<file path="src/rtl/mem_access_arbiter_pkg.sv">
// Shared constants and types for the CHIP-8 multi-port memory arbiter.
// Port indices name the three clients: opcode fetch, execute unit and display.
package chip8_mem_pkg;

    localparam int          ADDR_W_DEF   = 12;
    localparam int          DATA_W_DEF   = 8;
    localparam logic [11:0] PROT_END_DEF = 12'h200;

    localparam int PORT_FETCH = 0;
    localparam int PORT_EXEC  = 1;
    localparam int PORT_DISP  = 2;

    typedef enum logic {
        IDLE  = 1'b0,
        BURST = 1'b1
    } state_t;

    // Index width that stays legal when only one port exists.
    function automatic int idxWidth(input int n);
        return (n > 1) ? $clog2(n) : 1;
    endfunction

endpackage

</file>
<file path="src/rtl/mem_access_arbiter_if.sv">
// Client request/beat bus plus RAM-side signals of the memory arbiter.
// The arbiter uses the slave view; clients and the RAM model use the master view.
interface mem_access_arbiter_if
    import chip8_mem_pkg::*;
#(
    parameter int NUM_PORTS = 3,
    parameter int ADDR_W    = ADDR_W_DEF,
    parameter int DATA_W    = DATA_W_DEF,
    parameter int LEN_W     = 4
);
    logic [NUM_PORTS-1:0]        req_valid;
    logic [NUM_PORTS-1:0]        req_ready;
    logic [NUM_PORTS-1:0]        req_write;
    logic [NUM_PORTS*ADDR_W-1:0] req_addr;
    logic [NUM_PORTS*LEN_W-1:0]  req_len;
    logic [NUM_PORTS-1:0]        wr_ready;
    logic [LEN_W-1:0]            wr_beat;
    logic [NUM_PORTS*DATA_W-1:0] wr_data;
    logic [NUM_PORTS-1:0]        rd_valid;
    logic                        rd_last;
    logic [DATA_W-1:0]           rd_data;
    logic [NUM_PORTS-1:0]        prot_err;
    logic                        busy;
    logic                        mem_en;
    logic                        mem_we;
    logic [ADDR_W-1:0]           mem_addr;
    logic [DATA_W-1:0]           mem_wdata;
    logic [DATA_W-1:0]           mem_rdata;

    modport slave (
        input  req_valid, req_write, req_addr, req_len, wr_data, mem_rdata,
        output req_ready, wr_ready, wr_beat, rd_valid, rd_last, rd_data,
               prot_err, busy, mem_en, mem_we, mem_addr, mem_wdata
    );

    modport master (
        output req_valid, req_write, req_addr, req_len, wr_data, mem_rdata,
        input  req_ready, wr_ready, wr_beat, rd_valid, rd_last, rd_data,
               prot_err, busy, mem_en, mem_we, mem_addr, mem_wdata
    );

endinterface

</file>
<file path="src/rtl/mem_access_arbiter_rr_arbiter.sv">
// Combinational round-robin picker: first requester at or after the pointer,
// searching upward with wrap, as both a one-hot grant and an index.
module rr_arbiter
    import chip8_mem_pkg::*;
#(
    parameter int NUM_PORTS = 3,
    parameter int IDX_W     = idxWidth(NUM_PORTS)
) (
    input  logic [NUM_PORTS-1:0] i_req,
    input  logic [IDX_W-1:0]     i_ptr,
    output logic [NUM_PORTS-1:0] o_grant,
    output logic [IDX_W-1:0]     o_idx,
    output logic                 o_any
);

    // Offset k from the pointer maps to port j either directly or after one wrap.
    always_comb begin
        o_grant = '0;
        o_idx   = '0;
        o_any   = 1'b0;
        for (int k = 0; k < NUM_PORTS; k++) begin
            for (int j = 0; j < NUM_PORTS; j++) begin
                if (!o_any && i_req[j] &&
                    ((int'(i_ptr) + k == j) || (int'(i_ptr) + k == j + NUM_PORTS))) begin
                    o_any      = 1'b1;
                    o_grant[j] = 1'b1;
                    o_idx      = IDX_W'(j);
                end
            end
        end
    end

endmodule

</file>
<file path="src/rtl/mem_access_arbiter.sv">
// Multi-port burst arbiter in front of the 4 KB single-port CHIP-8 RAM, with
// round-robin grants, 12-bit address wrap and write protection of low memory.
module mem_access_arbiter
    import chip8_mem_pkg::*;
#(
    parameter int                NUM_PORTS = 3,
    parameter int                ADDR_W    = ADDR_W_DEF,
    parameter int                DATA_W    = DATA_W_DEF,
    parameter int                MAX_BURST = 16,
    parameter int                LEN_W     = $clog2(MAX_BURST),
    parameter bit                PROT_EN   = 1'b1,
    parameter logic [ADDR_W-1:0] PROT_END  = ADDR_W'(PROT_END_DEF)
) (
    input logic                 clk,
    input logic                 rst,
    mem_access_arbiter_if.slave bus
);

    localparam int IDX_W = idxWidth(NUM_PORTS);

    state_t               r_state;
    state_t               w_nextState;
    logic [IDX_W-1:0]     r_rrPtr;
    logic [IDX_W-1:0]     r_owner;
    logic                 r_write;
    logic [ADDR_W-1:0]    r_addr;
    logic [LEN_W-1:0]     r_len;
    logic [LEN_W-1:0]     r_beat;
    logic                 r_rdPend;
    logic [IDX_W-1:0]     r_rdOwner;
    logic                 r_rdLast;

    logic [NUM_PORTS-1:0] w_grant;
    logic [IDX_W-1:0]     w_grantIdx;
    logic                 w_grantAny;
    logic                 w_accept;
    logic [IDX_W-1:0]     w_nextPtr;
    logic [ADDR_W-1:0]    w_selAddr;
    logic [LEN_W-1:0]     w_selLen;
    logic                 w_selWrite;
    logic [DATA_W-1:0]    w_ownerWdata;
    logic [ADDR_W-1:0]    w_beatAddr;
    logic                 w_lastBeat;
    logic                 w_blocked;
    logic [NUM_PORTS-1:0] w_ownerOh;
    logic [NUM_PORTS-1:0] w_rdOwnerOh;

    rr_arbiter #(
        .NUM_PORTS (NUM_PORTS),
        .IDX_W     (IDX_W)
    ) u_rrArbiter (
        .i_req   (bus.req_valid),
        .i_ptr   (r_rrPtr),
        .o_grant (w_grant),
        .o_idx   (w_grantIdx),
        .o_any   (w_grantAny)
    );

    // Acceptance is held off while reset is asserted so no request is lost.
    assign w_accept    = (r_state == IDLE) && w_grantAny && !rst;
    assign w_nextPtr   = (w_grantIdx == IDX_W'(NUM_PORTS - 1)) ? '0 : w_grantIdx + 1'b1;
    assign w_beatAddr  = r_addr + ADDR_W'(r_beat);
    assign w_lastBeat  = (r_beat == r_len);
    assign w_blocked   = PROT_EN && (w_beatAddr < PROT_END);
    assign w_ownerOh   = NUM_PORTS'(1) << r_owner;
    assign w_rdOwnerOh = NUM_PORTS'(1) << r_rdOwner;

    always_comb begin
        w_ownerWdata = '0;
        w_selAddr    = '0;
        w_selLen     = '0;
        w_selWrite   = 1'b0;
        for (int p = 0; p < NUM_PORTS; p++) begin
            if (r_owner == IDX_W'(p)) begin
                w_ownerWdata = bus.wr_data[p*DATA_W +: DATA_W];
            end
            if (w_grantIdx == IDX_W'(p)) begin
                w_selAddr  = bus.req_addr[p*ADDR_W +: ADDR_W];
                w_selLen   = bus.req_len[p*LEN_W +: LEN_W];
                w_selWrite = bus.req_write[p];
            end
        end
    end

    always_comb begin
        w_nextState   = r_state;
        bus.req_ready = '0;
        bus.wr_ready  = '0;
        bus.wr_beat   = '0;
        bus.prot_err  = '0;
        bus.busy      = 1'b0;
        bus.mem_en    = 1'b0;
        bus.mem_we    = 1'b0;
        bus.mem_addr  = '0;
        bus.mem_wdata = '0;
        case (r_state)
            IDLE: begin
                if (w_accept) begin
                    bus.req_ready = w_grant;
                    w_nextState   = BURST;
                end
            end
            BURST: begin
                bus.busy     = 1'b1;
                bus.mem_en   = 1'b1;
                bus.mem_addr = w_beatAddr;
                // Blocked write beats still consume a cycle so the client's beat count stays aligned.
                if (r_write) begin
                    bus.wr_ready  = w_ownerOh;
                    bus.wr_beat   = r_beat;
                    bus.mem_wdata = w_ownerWdata;
                    bus.mem_we    = !w_blocked;
                    bus.prot_err  = w_blocked ? w_ownerOh : '0;
                end
                if (w_lastBeat) begin
                    w_nextState = IDLE;
                end
            end
            default: w_nextState = IDLE;
        endcase
    end

    always_ff @(posedge clk) begin
        if (rst) begin
            r_state   <= IDLE;
            r_rrPtr   <= '0;
            r_owner   <= '0;
            r_write   <= 1'b0;
            r_addr    <= '0;
            r_len     <= '0;
            r_beat    <= '0;
            r_rdPend  <= 1'b0;
            r_rdOwner <= '0;
            r_rdLast  <= 1'b0;
        end else begin
            r_state   <= w_nextState;
            r_rdPend  <= (r_state == BURST) && !r_write;
            r_rdOwner <= r_owner;
            r_rdLast  <= w_lastBeat;
            if (w_accept) begin
                r_owner <= w_grantIdx;
                r_write <= w_selWrite;
                r_addr  <= w_selAddr;
                r_len   <= w_selLen;
                r_beat  <= '0;
                r_rrPtr <= w_nextPtr;
            end else if (r_state == BURST) begin
                r_beat <= w_lastBeat ? '0 : r_beat + 1'b1;
            end
        end
    end

    // Read data returns one cycle after its beat, independent of the FSM state.
    assign bus.rd_valid = r_rdPend ? w_rdOwnerOh : '0;
    assign bus.rd_last  = r_rdPend & r_rdLast;
    assign bus.rd_data  = r_rdPend ? bus.mem_rdata : '0;

endmodule
</file>
<file path="src/flat_wrapper.sv">
// flat-port wrapper written by rule: the top's interface ports become plain ports
module mem_access_arbiter_flat import chip8_mem_pkg::*;
#(
    parameter int                NUM_PORTS = 3,
    parameter int                ADDR_W    = ADDR_W_DEF,
    parameter int                DATA_W    = DATA_W_DEF,
    parameter int                MAX_BURST = 16,
    parameter int                LEN_W     = $clog2(MAX_BURST),
    parameter bit                PROT_EN   = 1'b1,
    parameter logic [ADDR_W-1:0] PROT_END  = ADDR_W'(PROT_END_DEF)
)
  (clk, rst, bus_req_valid, bus_req_write, bus_req_addr, bus_req_len, bus_wr_data, bus_mem_rdata, bus_req_ready, bus_wr_ready, bus_wr_beat, bus_rd_valid, bus_rd_last, bus_rd_data, bus_prot_err, bus_busy, bus_mem_en, bus_mem_we, bus_mem_addr, bus_mem_wdata);
  mem_access_arbiter_if #(.NUM_PORTS(NUM_PORTS), .ADDR_W(ADDR_W), .DATA_W(DATA_W), .LEN_W(LEN_W)) bus_i ();
  input logic clk;
  input logic rst;
  input wire logic [$bits(bus_i.req_valid)-1:0] bus_req_valid;
  input wire logic [$bits(bus_i.req_write)-1:0] bus_req_write;
  input wire logic [$bits(bus_i.req_addr)-1:0] bus_req_addr;
  input wire logic [$bits(bus_i.req_len)-1:0] bus_req_len;
  input wire logic [$bits(bus_i.wr_data)-1:0] bus_wr_data;
  input wire logic [$bits(bus_i.mem_rdata)-1:0] bus_mem_rdata;
  output wire logic [$bits(bus_i.req_ready)-1:0] bus_req_ready;
  output wire logic [$bits(bus_i.wr_ready)-1:0] bus_wr_ready;
  output wire logic [$bits(bus_i.wr_beat)-1:0] bus_wr_beat;
  output wire logic [$bits(bus_i.rd_valid)-1:0] bus_rd_valid;
  output wire logic [$bits(bus_i.rd_last)-1:0] bus_rd_last;
  output wire logic [$bits(bus_i.rd_data)-1:0] bus_rd_data;
  output wire logic [$bits(bus_i.prot_err)-1:0] bus_prot_err;
  output wire logic [$bits(bus_i.busy)-1:0] bus_busy;
  output wire logic [$bits(bus_i.mem_en)-1:0] bus_mem_en;
  output wire logic [$bits(bus_i.mem_we)-1:0] bus_mem_we;
  output wire logic [$bits(bus_i.mem_addr)-1:0] bus_mem_addr;
  output wire logic [$bits(bus_i.mem_wdata)-1:0] bus_mem_wdata;
  assign bus_i.req_valid = bus_req_valid;
  assign bus_i.req_write = bus_req_write;
  assign bus_i.req_addr = bus_req_addr;
  assign bus_i.req_len = bus_req_len;
  assign bus_i.wr_data = bus_wr_data;
  assign bus_i.mem_rdata = bus_mem_rdata;
  assign bus_req_ready = bus_i.req_ready;
  assign bus_wr_ready = bus_i.wr_ready;
  assign bus_wr_beat = bus_i.wr_beat;
  assign bus_rd_valid = bus_i.rd_valid;
  assign bus_rd_last = bus_i.rd_last;
  assign bus_rd_data = bus_i.rd_data;
  assign bus_prot_err = bus_i.prot_err;
  assign bus_busy = bus_i.busy;
  assign bus_mem_en = bus_i.mem_en;
  assign bus_mem_we = bus_i.mem_we;
  assign bus_mem_addr = bus_i.mem_addr;
  assign bus_mem_wdata = bus_i.mem_wdata;
  mem_access_arbiter #(.NUM_PORTS(NUM_PORTS), .ADDR_W(ADDR_W), .DATA_W(DATA_W), .MAX_BURST(MAX_BURST), .LEN_W(LEN_W), .PROT_EN(PROT_EN), .PROT_END(PROT_END)) u_core (.clk(clk), .rst(rst), .bus(bus_i));
endmodule
</file>
<file path="config.mk">
export PLATFORM = ihp-sg13g2
export DESIGN_NAME = mem_access_arbiter_flat
export DESIGN_NICKNAME = d
export VERILOG_FILES = /design/src/rtl/mem_access_arbiter_pkg.sv /design/src/rtl/mem_access_arbiter_if.sv /design/src/rtl/mem_access_arbiter_rr_arbiter.sv /design/src/rtl/mem_access_arbiter.sv /design/src/flat_wrapper.sv
export SDC_FILE = /design/constraint.sdc
export NUM_CORES = 1
export LEC_CHECK = 0
export BUFFER_PORTS_ARGS = -buffer_cell sg13g2_buf_2
export CAP_MARGIN = 30
export CORE_ASPECT_RATIO = 0.8
export CORE_MARGIN = 25
export CORE_UTILIZATION = 25
export DETAILED_ROUTE_END_ITERATION = 6
export PLACE_DENSITY = 0.5
export SYNTH_ARGS = -nofsm -noshare
export SYNTH_HDL_FRONTEND = slang
export SYNTH_HIERARCHICAL = 1
export SYNTH_SLANG_ARGS = --single-unit
</file>
<file path="constraint.sdc">
create_clock -name clk -period 2.7 [get_ports clk]
set_clock_uncertainty 0.15 [all_clocks]
set_input_delay 0.405 -clock clk [delete_from_list [all_inputs] [get_ports clk]]
set_output_delay 0.405 -clock clk [all_outputs]
set_load 0.005 [all_outputs]
</file>
==> metrics.yaml, run 1 <==
n_fill_cell: 1119
clockPowerShare_pct: 25.5
peakVddDrop_v: 0.002129
multi_input_area_um2: 2547
grt-busiest-layer: "Metal2"
grtUsagemetal4_pct: 0
grt_antenna_before_repair: 0
p_per_area_nw_per_um2: 247.5
critPathKind: "flop to output pin"
cp.arrival_ns: 1.50
gp_congestion: 0.6051
hp-start: "u_core/r_write"
nWellTaps: 0
cts.sinks: 30
grt_use_metal3_pct: 10.63
numCtsBuffers: 9
required_ns: 2.14
use_metal2_pct: 10.91
r2r_cells: 7
synth_area_um2: 4340
firstDrtPassIters: 4
cts_tree: "built"
setup_viol: 0
cts_setup_buffers: 0
place_ws_ns: 0.7881
ys_ff_latch: 30
syn_inst: 307
route.detailed.drc: 0
die_height_um: 167.8
p_switching_w: 0.0003709
drt_iter0_markers: 98
clkTransAtPathRegs_ns: 0.03
io_pins: 136
fanout_violations: 0
maxCapViolations: 0
overflow: 0
start_util_pct: 26.14
clockBufferDepth: 2
num_vias: 2629
hold_path_class: "flop to flop"
hpwl_um: 11660
htree_levels: 3
p_sw_share_pct: 25.07
drt-total-wl_um: 13670
cts-resized-gates: 0
root_buffer: "buf_8"
p_seq_share_pct: 49.3
synth_cell_types: 32
crit_path_start_kind: "flop"
final_cell_mix: "buf_2 (135), dfrbpq_1 (30), tiehi (30)"
layout.nets: 574
power_leakage_nw: 689.4
antenna_cells: 0
synth_seq_area_share_pct: 33.87
grt_pass1_vias: 2802
outcome: "complete, no violations"
die_w_um: 197.3
setup_tns_ns: 0
crit_slowest_cell: "a221oi_1"
hold_buffers: 0
p_int_w: 0.001108
core_area_um2: 16600
worst_slew_pin_slew_ns: 0.3928
seqCellArea_um2: 1470
ys_warn_count: 5
timing.rr.start: "u_core/r_rrPtr[1]"
timing.fmax_ghz: 0.4863
grt_pass1_wl_um: 19610
worstHoldPathCells: 1
drive_above_1_share_pct: 31.48
drv_slew: 0
num_rows: 30
cp_max_fo: 8
ant_nets: 0
via_per_inst: 5.409
holdPathEnd: "u_core/r_rdPend"
finalHoldViolCount: 0
grt_max_degree: 9
path_cells: "or2_1 -> and3_1 -> a221oi_1 -> buf_1 -> or3_2 -> a21oi_2 -> buf_2"
wire_per_inst_um: 28.13
final_common_cell: "buf_2"
fp.dieArea_um2: 33120
avgSynthCellArea_um2: 14.14
slew_headroom_pct: 84.33
synth_ff_type: "dfrbpq_1"
rsz0062_at_grt: "false"
finalWorstSetupSlack_ns: 0.6437
syn_to_final_growth_pct: 37.75
endpoint_kind: "output pin"
max_stage_delay_ns: 0.29
comb_power_share_pct: 25.2
r2r_end: "u_core/r_addr[5]"
min_period_ns: 2.056
portBuffers: 135
clock_latency_ns: 0.17
finalCritPeriodShare_pct: 76.16
grt_use_total_pct: 5.397
reg2reg_slack_ns: 1.02
## flip-flops by register name, summed over array words and instances, names as in the netlist
register and count:
u_core/r_owner 2, u_core/r_len 4, u_core/r_rdPend 1, u_core/r_rdLast 1, u_core/r_state 1, u_core/r_rdOwner 2
u_core/r_addr 12, u_core/r_write 1, u_core/r_rrPtr 2, u_core/r_beat 4
## cell usage after synthesis (8+ instances only)
master	number	area (um2)
dfrbpq_1	30	1470
a21oi_1	8	72.58
mux2_1	28	508.0
a22oi_1	23	249.5
nand2_1	15	108.9
nor3_1	15	136.1
inv_1	17	92.53
nor2_1	29	210.5
and2_1	24	217.7
o21ai_1	27	244.9
buf_1	20	145.2
nand3_1	21	190.5
## power groups by stage
stage               Clock (W)  Sequential, W  Combinational (W)
global placement            0       0.000733           0.000371
floorplan                   0       0.000719           0.000232
detailed placement          0       0.000734           0.000375
global route         0.000407       0.000737           0.000418
CTS                  0.000384       0.000730           0.000377
finish               0.000377       0.000729           0.000373
## worst max-delay path by stage
| stage | cells after the start | start | endpoint |
|---|---|---|---|
| CTS | 7 | u_core/r_beat[3] | bus_mem_addr[8] |
| floorplan | 7 | bus_req_valid[2] | u_core/r_addr[5] |
| global route | 7 | u_core/r_beat[3] | bus_mem_addr[7] |
| finish | 7 | u_core/r_beat[3] | bus_mem_addr[7] |
| detailed placement | 8 | bus_req_valid[2] | u_core/r_addr[5] |
| global placement | 8 | bus_req_valid[2] | u_core/r_addr[5] |
## critical path, delay by kind of cell (launching register included)
kind / cells / cell delay (ns)
buffers and inverters: 2 / 0.32
AO/OA/AOI/OAI: 2 / 0.34
flip-flops: 1 / 0.24
AND/OR/NAND/NOR: 3 / 0.42
## layer usage
layer | share of wire [%] | wire length [um] | up-vias
Metal1 | - | - | 1438
Metal2 | 46 | 6290 | 1171
Metal3 | 53 | 7307 | 18
Metal4 | 0.51 | 70 | 2
Metal5 | 0.015 | 2 | -
## cell families (layout without fill, tap and decap cells)
kind of cell	Yosys count	after routing	share of synthesized area [%]
xor gates and xnor gates	12	12	4.014
and+or+nand+nor	124	124	25.63
other	1	30	0.1673
AOI/OAI and AO/OA	71	71	17.33
muxes	28	28	11.71
DFF	30	30	33.87
buffers and inverters	41	191	7.276
## stage by stage
stage,hold slack (ns),std cells,cell area [um2],power (W),util [%]
2_1_floorplan,0.1060,336,4551,0.0009509,-
3_3_place_gp,0.1479,475,5755,0.001104,34.67
3_5_place_dp,0.1556,475,5755,0.001109,34.67
4_1_cts,0.1611,486,5978,0.001491,36.01
5_1_grt,0.1771,486,5978,0.001562,36.01
6_report,0.1507,486,5978,0.001479,36.01
## final cells by class
class	count	share of cell area, %
repair buffers	163	23.88
inverters	17	1.548
multi-input cells	235	42.61
flip-flops and latches	30	24.58
tie cells	30	3.642
clock buffers	9	3.551
clock inverters	2	0.1821
Note: power is estimated with default switching activity, not from simulation.
==> run 2: changes to the inputs <==
- clock period: 2.7 -> 2 ns (I/O delays scaled with it)
==> run 2 against run 1 <==
Wire length is 1.1% lower. Worst setup slack worse by 0.48 ns. Count of clock-buffer cells in the layout stayed put. Cell area is 0.36% higher. Die area stayed put. Critical path type unchanged. Critical path depth stayed put. Global-route usage hardly changed. Sequential power is 35% higher. Hold slack hardly changed. Sequential cell count stayed put. Register-to-register slack worse by 0.63 ns. Via count is 0.19% higher.
==> metrics.yaml, run 2 (synthesized netlist as in run 1, its figures left out) <==
p_per_area_nw_per_um2: 332.5  # +34%
critPathKind: "flop to output pin"
peakVddDrop_v: 0.007398  # +250%
cp_max_fo: 7  # -1
clockBufferDepth: 2  # unchanged
wire_per_inst_um: 27.72  # -1.5%
num_vias: 2634  # +0.19%
grt_pass1_wl_um: 19490  # -0.59%
fp.dieArea_um2: 33120  # unchanged
grt_max_degree: 9  # unchanged
grt_use_total_pct: 5.347  # -0.050 points
regMostFlops: "u_core/r_addr"
root_buffer: "buf_8"
n_fill_cell: 1122  # +0.27%
setup_viol: 0  # unchanged
setup_tns_ns: 0  # unchanged
power_leakage_nw: 688.7  # -0.11%
crit_buf_inv: 2  # unchanged
worst_slew_pin_slew_ns: 0.3750  # -0.01778 ns
cts_tree: "built"
layout.nets: 576  # +0.35%
clock_latency_ns: 0.17  # about the same
crit_slowest_cell: "dfrbpq_1"
die_height_um: 167.8  # unchanged
nWellTaps: 0  # unchanged
io_pins: 136  # unchanged
min_period_ns: 1.835
die_w_um: 197.3  # unchanged
timing.fmax_ghz: 0.5449
drive_above_1_share_pct: 32.17  # +0.69 points
via_per_inst: 5.398  # -0.22%
cts_setup_buffers: 0  # unchanged
final_common_cell: "buf_2"
final_cell_mix: "buf_2 (139), dfrbpq_1 (30), tiehi (30)"
hold_path_class: "flop to flop"
grt_pass1_vias: 2779  # -0.82%
portBuffers: 135  # unchanged
drv_slew: 0  # unchanged
finalWorstSetupSlack_ns: 0.1647  # -0.4790 ns
crit_family: "simple AND/OR/NAND/NOR gates"
num_rows: 30  # unchanged
antenna_cells: 0  # unchanged
finalCritPeriodShare_pct: 91.76
outcome: "complete, no violations"
start_util_pct: 26.14  # unchanged
required_ns: 1.55  # -0.59 ns
top_regs: "u_core/r_addr: 12 flops, u_core/r_beat: 4 flops, u_core/r_len: 4 flops"
drt-total-wl_um: 13530  # -1.1%
p_total_w: 0.001995  # +35%
cp.arrival_ns: 1.39  # -0.11 ns
max_stage_delay_ns: 0.26  # -0.03 ns
rsz0062_at_grt: "false"
numCtsBuffers: 9  # unchanged
ant_nets: 0  # unchanged
grt_antenna_before_repair: 0  # unchanged
firstDrtPassIters: 4  # unchanged
maxCapViolations: 0  # unchanged
overflow: 0  # unchanged
core_area_um2: 16600  # unchanged
path_cells: "or2_1 -> and3_1 -> a221oi_1 -> buf_2 -> o21ai_1 -> and3_1 -> buf_2"
htree_levels: 3  # unchanged
cts-resized-gates: 0  # unchanged
drt_iter0_markers: 90  # -8.2%
place_ws_ns: 0.2466  # -0.5416 ns
slew_headroom_pct: 85.04  # +0.71 points
syn_to_final_growth_pct: 38.25
hpwl_um: 11640  # -0.16%
crit_path_start_kind: "flop"
cts.sinks: 30  # unchanged
clkTransAtPathRegs_ns: 0.03  # about the same
endpoint_kind: "output pin"
fanout_violations: 0  # unchanged
hold_buffers: 0  # unchanged
finalHoldViolCount: 0  # unchanged
largest_reg_flops: 12  # unchanged
gp_congestion: 0.6053  # about the same
route.detailed.drc: 0  # unchanged
[run 2: cell count changes in the layout (fill, tap and decap cells not counted), sizes merged]
cell	change
buf	+2
[run 2: final timing paths]
kind                                        start          endpoint  slack, ns  cells after the start
worst max-delay path             u_core/r_beat[3]        bus_mem_we       0.16                      7
worst min-delay path              u_core/r_len[0]   u_core/r_len[0]       0.15                      2
worst max register to register  u_core/r_rrPtr[1]  u_core/r_addr[6]       0.39                      8
worst min register to register    u_core/r_len[0]   u_core/r_len[0]       0.15                      2
[run 2: layout make-up]
class	instances	area (um2)	area share, %
inverter	17	92.53	1.542
timing repair buffer	165	1450	24.16
sequential	30	1470	24.49
clock inverter	2	10.89	0.1814
clock buffer	9	212.3	3.538
tie	30	217.7	3.629
multi-input combinational	235	2547	42.46
[run 2: power by group]
group          total [W]  internal [W]  switching (W)
combinational   0.000500      0.000238       0.000262
sequential      0.000986      0.000926      0.0000592
clock           0.000510      0.000332       0.000177
total            0.00200       0.00150       0.000498
[run 2: metal layers]
metal | vias to the layer above | GRT usage (%) | routed length, um
Metal1 | 1441 | - | -
Metal2 | 1175 | 10.98 | 6035
Metal3 | 18 | 10.40 | 7416
Metal4 | 0 | 0 | 75
Metal5 | - | 0 | 0
[run 2: worst register-to-register path, delay by kind of cell, from the launching register on]
kind | cells | stage delay, ns
flip-flops | 1 | 0.22
AO/OA/AOI/OAI | 3 | 0.34
AND/OR/NAND/NOR | 3 | 0.44
buffers and inverters | 2 | 0.33
[run 2: through the flow]
stage / instance area [um2] / util [%] / hold WS (ns) / instances
after floorplan: 4551 / - / 0.1060 / 336
after global placement: 5761 / 34.70 / 0.1441 / 475
after detailed placement: 5761 / 34.70 / 0.1453 / 475
after CTS: 5984 / 36.04 / 0.1459 / 486
after global routing: 6000 / 36.14 / 0.1561 / 488
final: 6000 / 36.14 / 0.1504 / 488
==> run 3: changes to the inputs <==
- CORE_UTILIZATION: 25 -> 49
- PLACE_DENSITY: 0.5 -> 0.86
==> run 3 against run 2 <==
Combinational power hardly changed. Sequential power hardly changed. Wire length is 6.2% lower. Sequential share of layout area is 0.31 points higher. Non-clock buffer count is 2 higher. Cell count is 0.41% higher. Maximum frequency is 3.3% lower. Sequential cell count stayed put. Die area is 37% lower. Clock power is 40% lower. Critical path depth is 1 higher. Hold slack worse by 0.034 ns. Highest routed layer is now Metal5.
==> metrics.yaml, run 3 (synthesized netlist as in run 1, its figures left out) <==
clock_latency_ns: 0.21  # +0.04 ns
clkTransAtPathRegs_ns: 0.03  # about the same
hpwl_um: 11040  # -5.2%
timing.fmax_ghz: 0.5270  # -3.3%
finalCritPeriodShare_pct: 94.88  # +3.1 points
firstDrtPassIters: 4  # unchanged
largest_reg_flops: 12  # unchanged
regMostFlops: "u_core/r_addr"
final_cell_mix: "buf_2 (139), tiehi (30)"
finalHoldViolCount: 0  # unchanged
p_per_area_nw_per_um2: 300.8  # -9.6%
start_util_pct: 52.25  # +26 points
crit_end: "bus_mem_addr[7]"
grt_antenna_before_repair: 0  # unchanged
hold_path_class: "input pin to flop"
num_rows: 21  # -30%
grt_pass1_wl_um: 18860  # -3.3%
crit_family: "compound AO/OA/AOI/OAI gates"
drv_slew: 0  # unchanged
cp.depth: 8  # +1
drt-total-wl_um: 12690  # -6.2%
die_w_um: 155.2  # -21%
crit_buf_inv: 3  # +1
io_pins: 136  # unchanged
die_height_um: 134.2  # -20%
seqCellArea_um2: 1473  # +0.25%
wire_per_inst_um: 25.89  # -6.6%
n_fill_cell: 419  # -63%
r2r_cells: 7  # -1
fanout_violations: 0  # unchanged
cts_tree: "built"
crit_path_start_kind: "flop"
holdWs_ns: 0.1161  # -0.03434 ns
power_leakage_nw: 182.3  # -74%
overflow: 0  # unchanged
path_cells: "a22oi_1 -> o21ai_1 -> a221oi_1 -> buf_2 -> buf_1 -> or3_2 -> a21oi_2 -> buf_2"
drive_above_1_share_pct: 32.65  # +0.48 points
timing.rr.start: "u_core/r_rrPtr[1]"
final_cell_area_um2: 5940  # -1.0%
via_per_inst: 5.545  # +2.7%
cpMostUsedCell: "buf_2"
hold_buffers: 0  # unchanged
crit_slowest_cell: "dfrbpq_1"
cp_max_fo: 8  # +1
grt_max_degree: 9  # unchanged
numCtsBuffers: 9  # unchanged
peakVddDrop_v: 0.002469  # -67%
setup_viol: 0  # unchanged
multi_input_area_um2: 2551  # +0.14%
grt_pass1_vias: 2774  # -0.18%
min_period_ns: 1.898  # +0.06232 ns
drt_iter0_markers: 150  # +67%
ant_nets: 0  # unchanged
critPathKind: "flop to output pin"
wl_metal2_um: 6526  # +8.1%
setup_tns_ns: 0  # unchanged
top_regs: "u_core/r_addr: 12 flops, u_core/r_beat: 4 flops, u_core/r_len: 4 flops"
outcome: "complete, no violations"
syn_to_final_growth_pct: 36.87
core_area_um2: 8306  # -50%
crit_start: "u_core/r_beat[1]"
r2r_end: "u_core/r_addr[5]"
final_common_cell: "buf_2"
route.detailed.drc: 0  # unchanged
reg2reg_slack_ns: 0.36  # -0.03 ns
fp.dieArea_um2: 20830  # -37%
max_stage_delay_ns: 0.23  # -0.03 ns
maxCapViolations: 0  # unchanged
rsz0062_at_grt: "false"
clockBufferDepth: 2  # unchanged
cp.arrival_ns: 1.45  # +0.06 ns
required_ns: 1.55  # about the same
cts.sinks: 30  # unchanged
slew_headroom_pct: 86.95  # +1.9 points
num_vias: 2717  # +3.2%
portBuffers: 135  # unchanged
wl_metal3_um: 5639  # -24%
nWellTaps: 0  # unchanged
htree_levels: 3  # unchanged
layout.nets: 578  # +0.35%
gp_congestion: 0.6055  # about the same
endpoint_kind: "output pin"
placed_cell_area_um2: 5761  # unchanged
wl_metal4_um: 465  # +520%
worst_slew_pin_slew_ns: 0.3273  # -0.04775 ns
grt_use_total_pct: 8.087  # +2.7 points
root_buffer: "buf_4"
antenna_cells: 0  # unchanged
==> run 3: worst min path at each step <==
stage          slack (ns)           start                  end  cells past startpoint
6_report             0.12             rst  u_core/r_rdOwner[1]                      2
5_1_grt              0.13             rst  u_core/r_rdOwner[1]                      2
4_1_cts              0.12             rst  u_core/r_rdOwner[1]                      2
3_5_place_dp         0.15  u_core/r_write      u_core/r_rdPend                      1
3_3_place_gp         0.14  u_core/r_write      u_core/r_rdPend                      1
2_1_floorplan        0.11  u_core/r_write      u_core/r_rdPend                      1
==> run 3: routing by layer <==
metal,GRT usage [%],vias up,part of all wire (%)
Metal1,-,1445,-
Metal5,0,-,0.44
Metal3,13.29,89,44
Metal4,0,8,3.7
Metal2,19.81,1175,51
==> run 3: power by group <==
group | switching (W) | internal (W)
Clock | 0.000139 | 0.000167
Combinational | 0.000256 | 0.000240
Sequential | 0.0000590 | 0.000925
==> run 3: layout make-up <==
cell class              count  share of cell area (%)
multi-input cells         235                   42.94
flip-flops and latches     30                   24.80
repair buffers            167                   24.65
tie cells                  30                   3.665
clock buffers               9                   2.199
inverters                  17                   1.558
clock inverters             2                  0.1833
==> run 3: timing repair <==
item / in CTS / in global routing
pin swaps: 1 / 2
gates resized for setup: 0 / 3
endpoints found under the hold margin: 0 / 0
setup buffers: 2 / 2
endpoints found under the setup margin: 5 / 5
cloned: 0 / 0
==> run 3: metrics by stage <==
step	instances	util [%]	setup WS [ns]	total power, W
2_1_floorplan	336	-	0.4778	0.001284
3_3_place_gp	475	69.35	0.2992	0.001466
3_5_place_dp	475	69.35	0.2147	0.001485
4_1_cts	488	71.25	0.08312	0.001793
5_1_grt	490	71.52	0.001465	0.001884
6_report	490	71.52	0.1024	0.001787
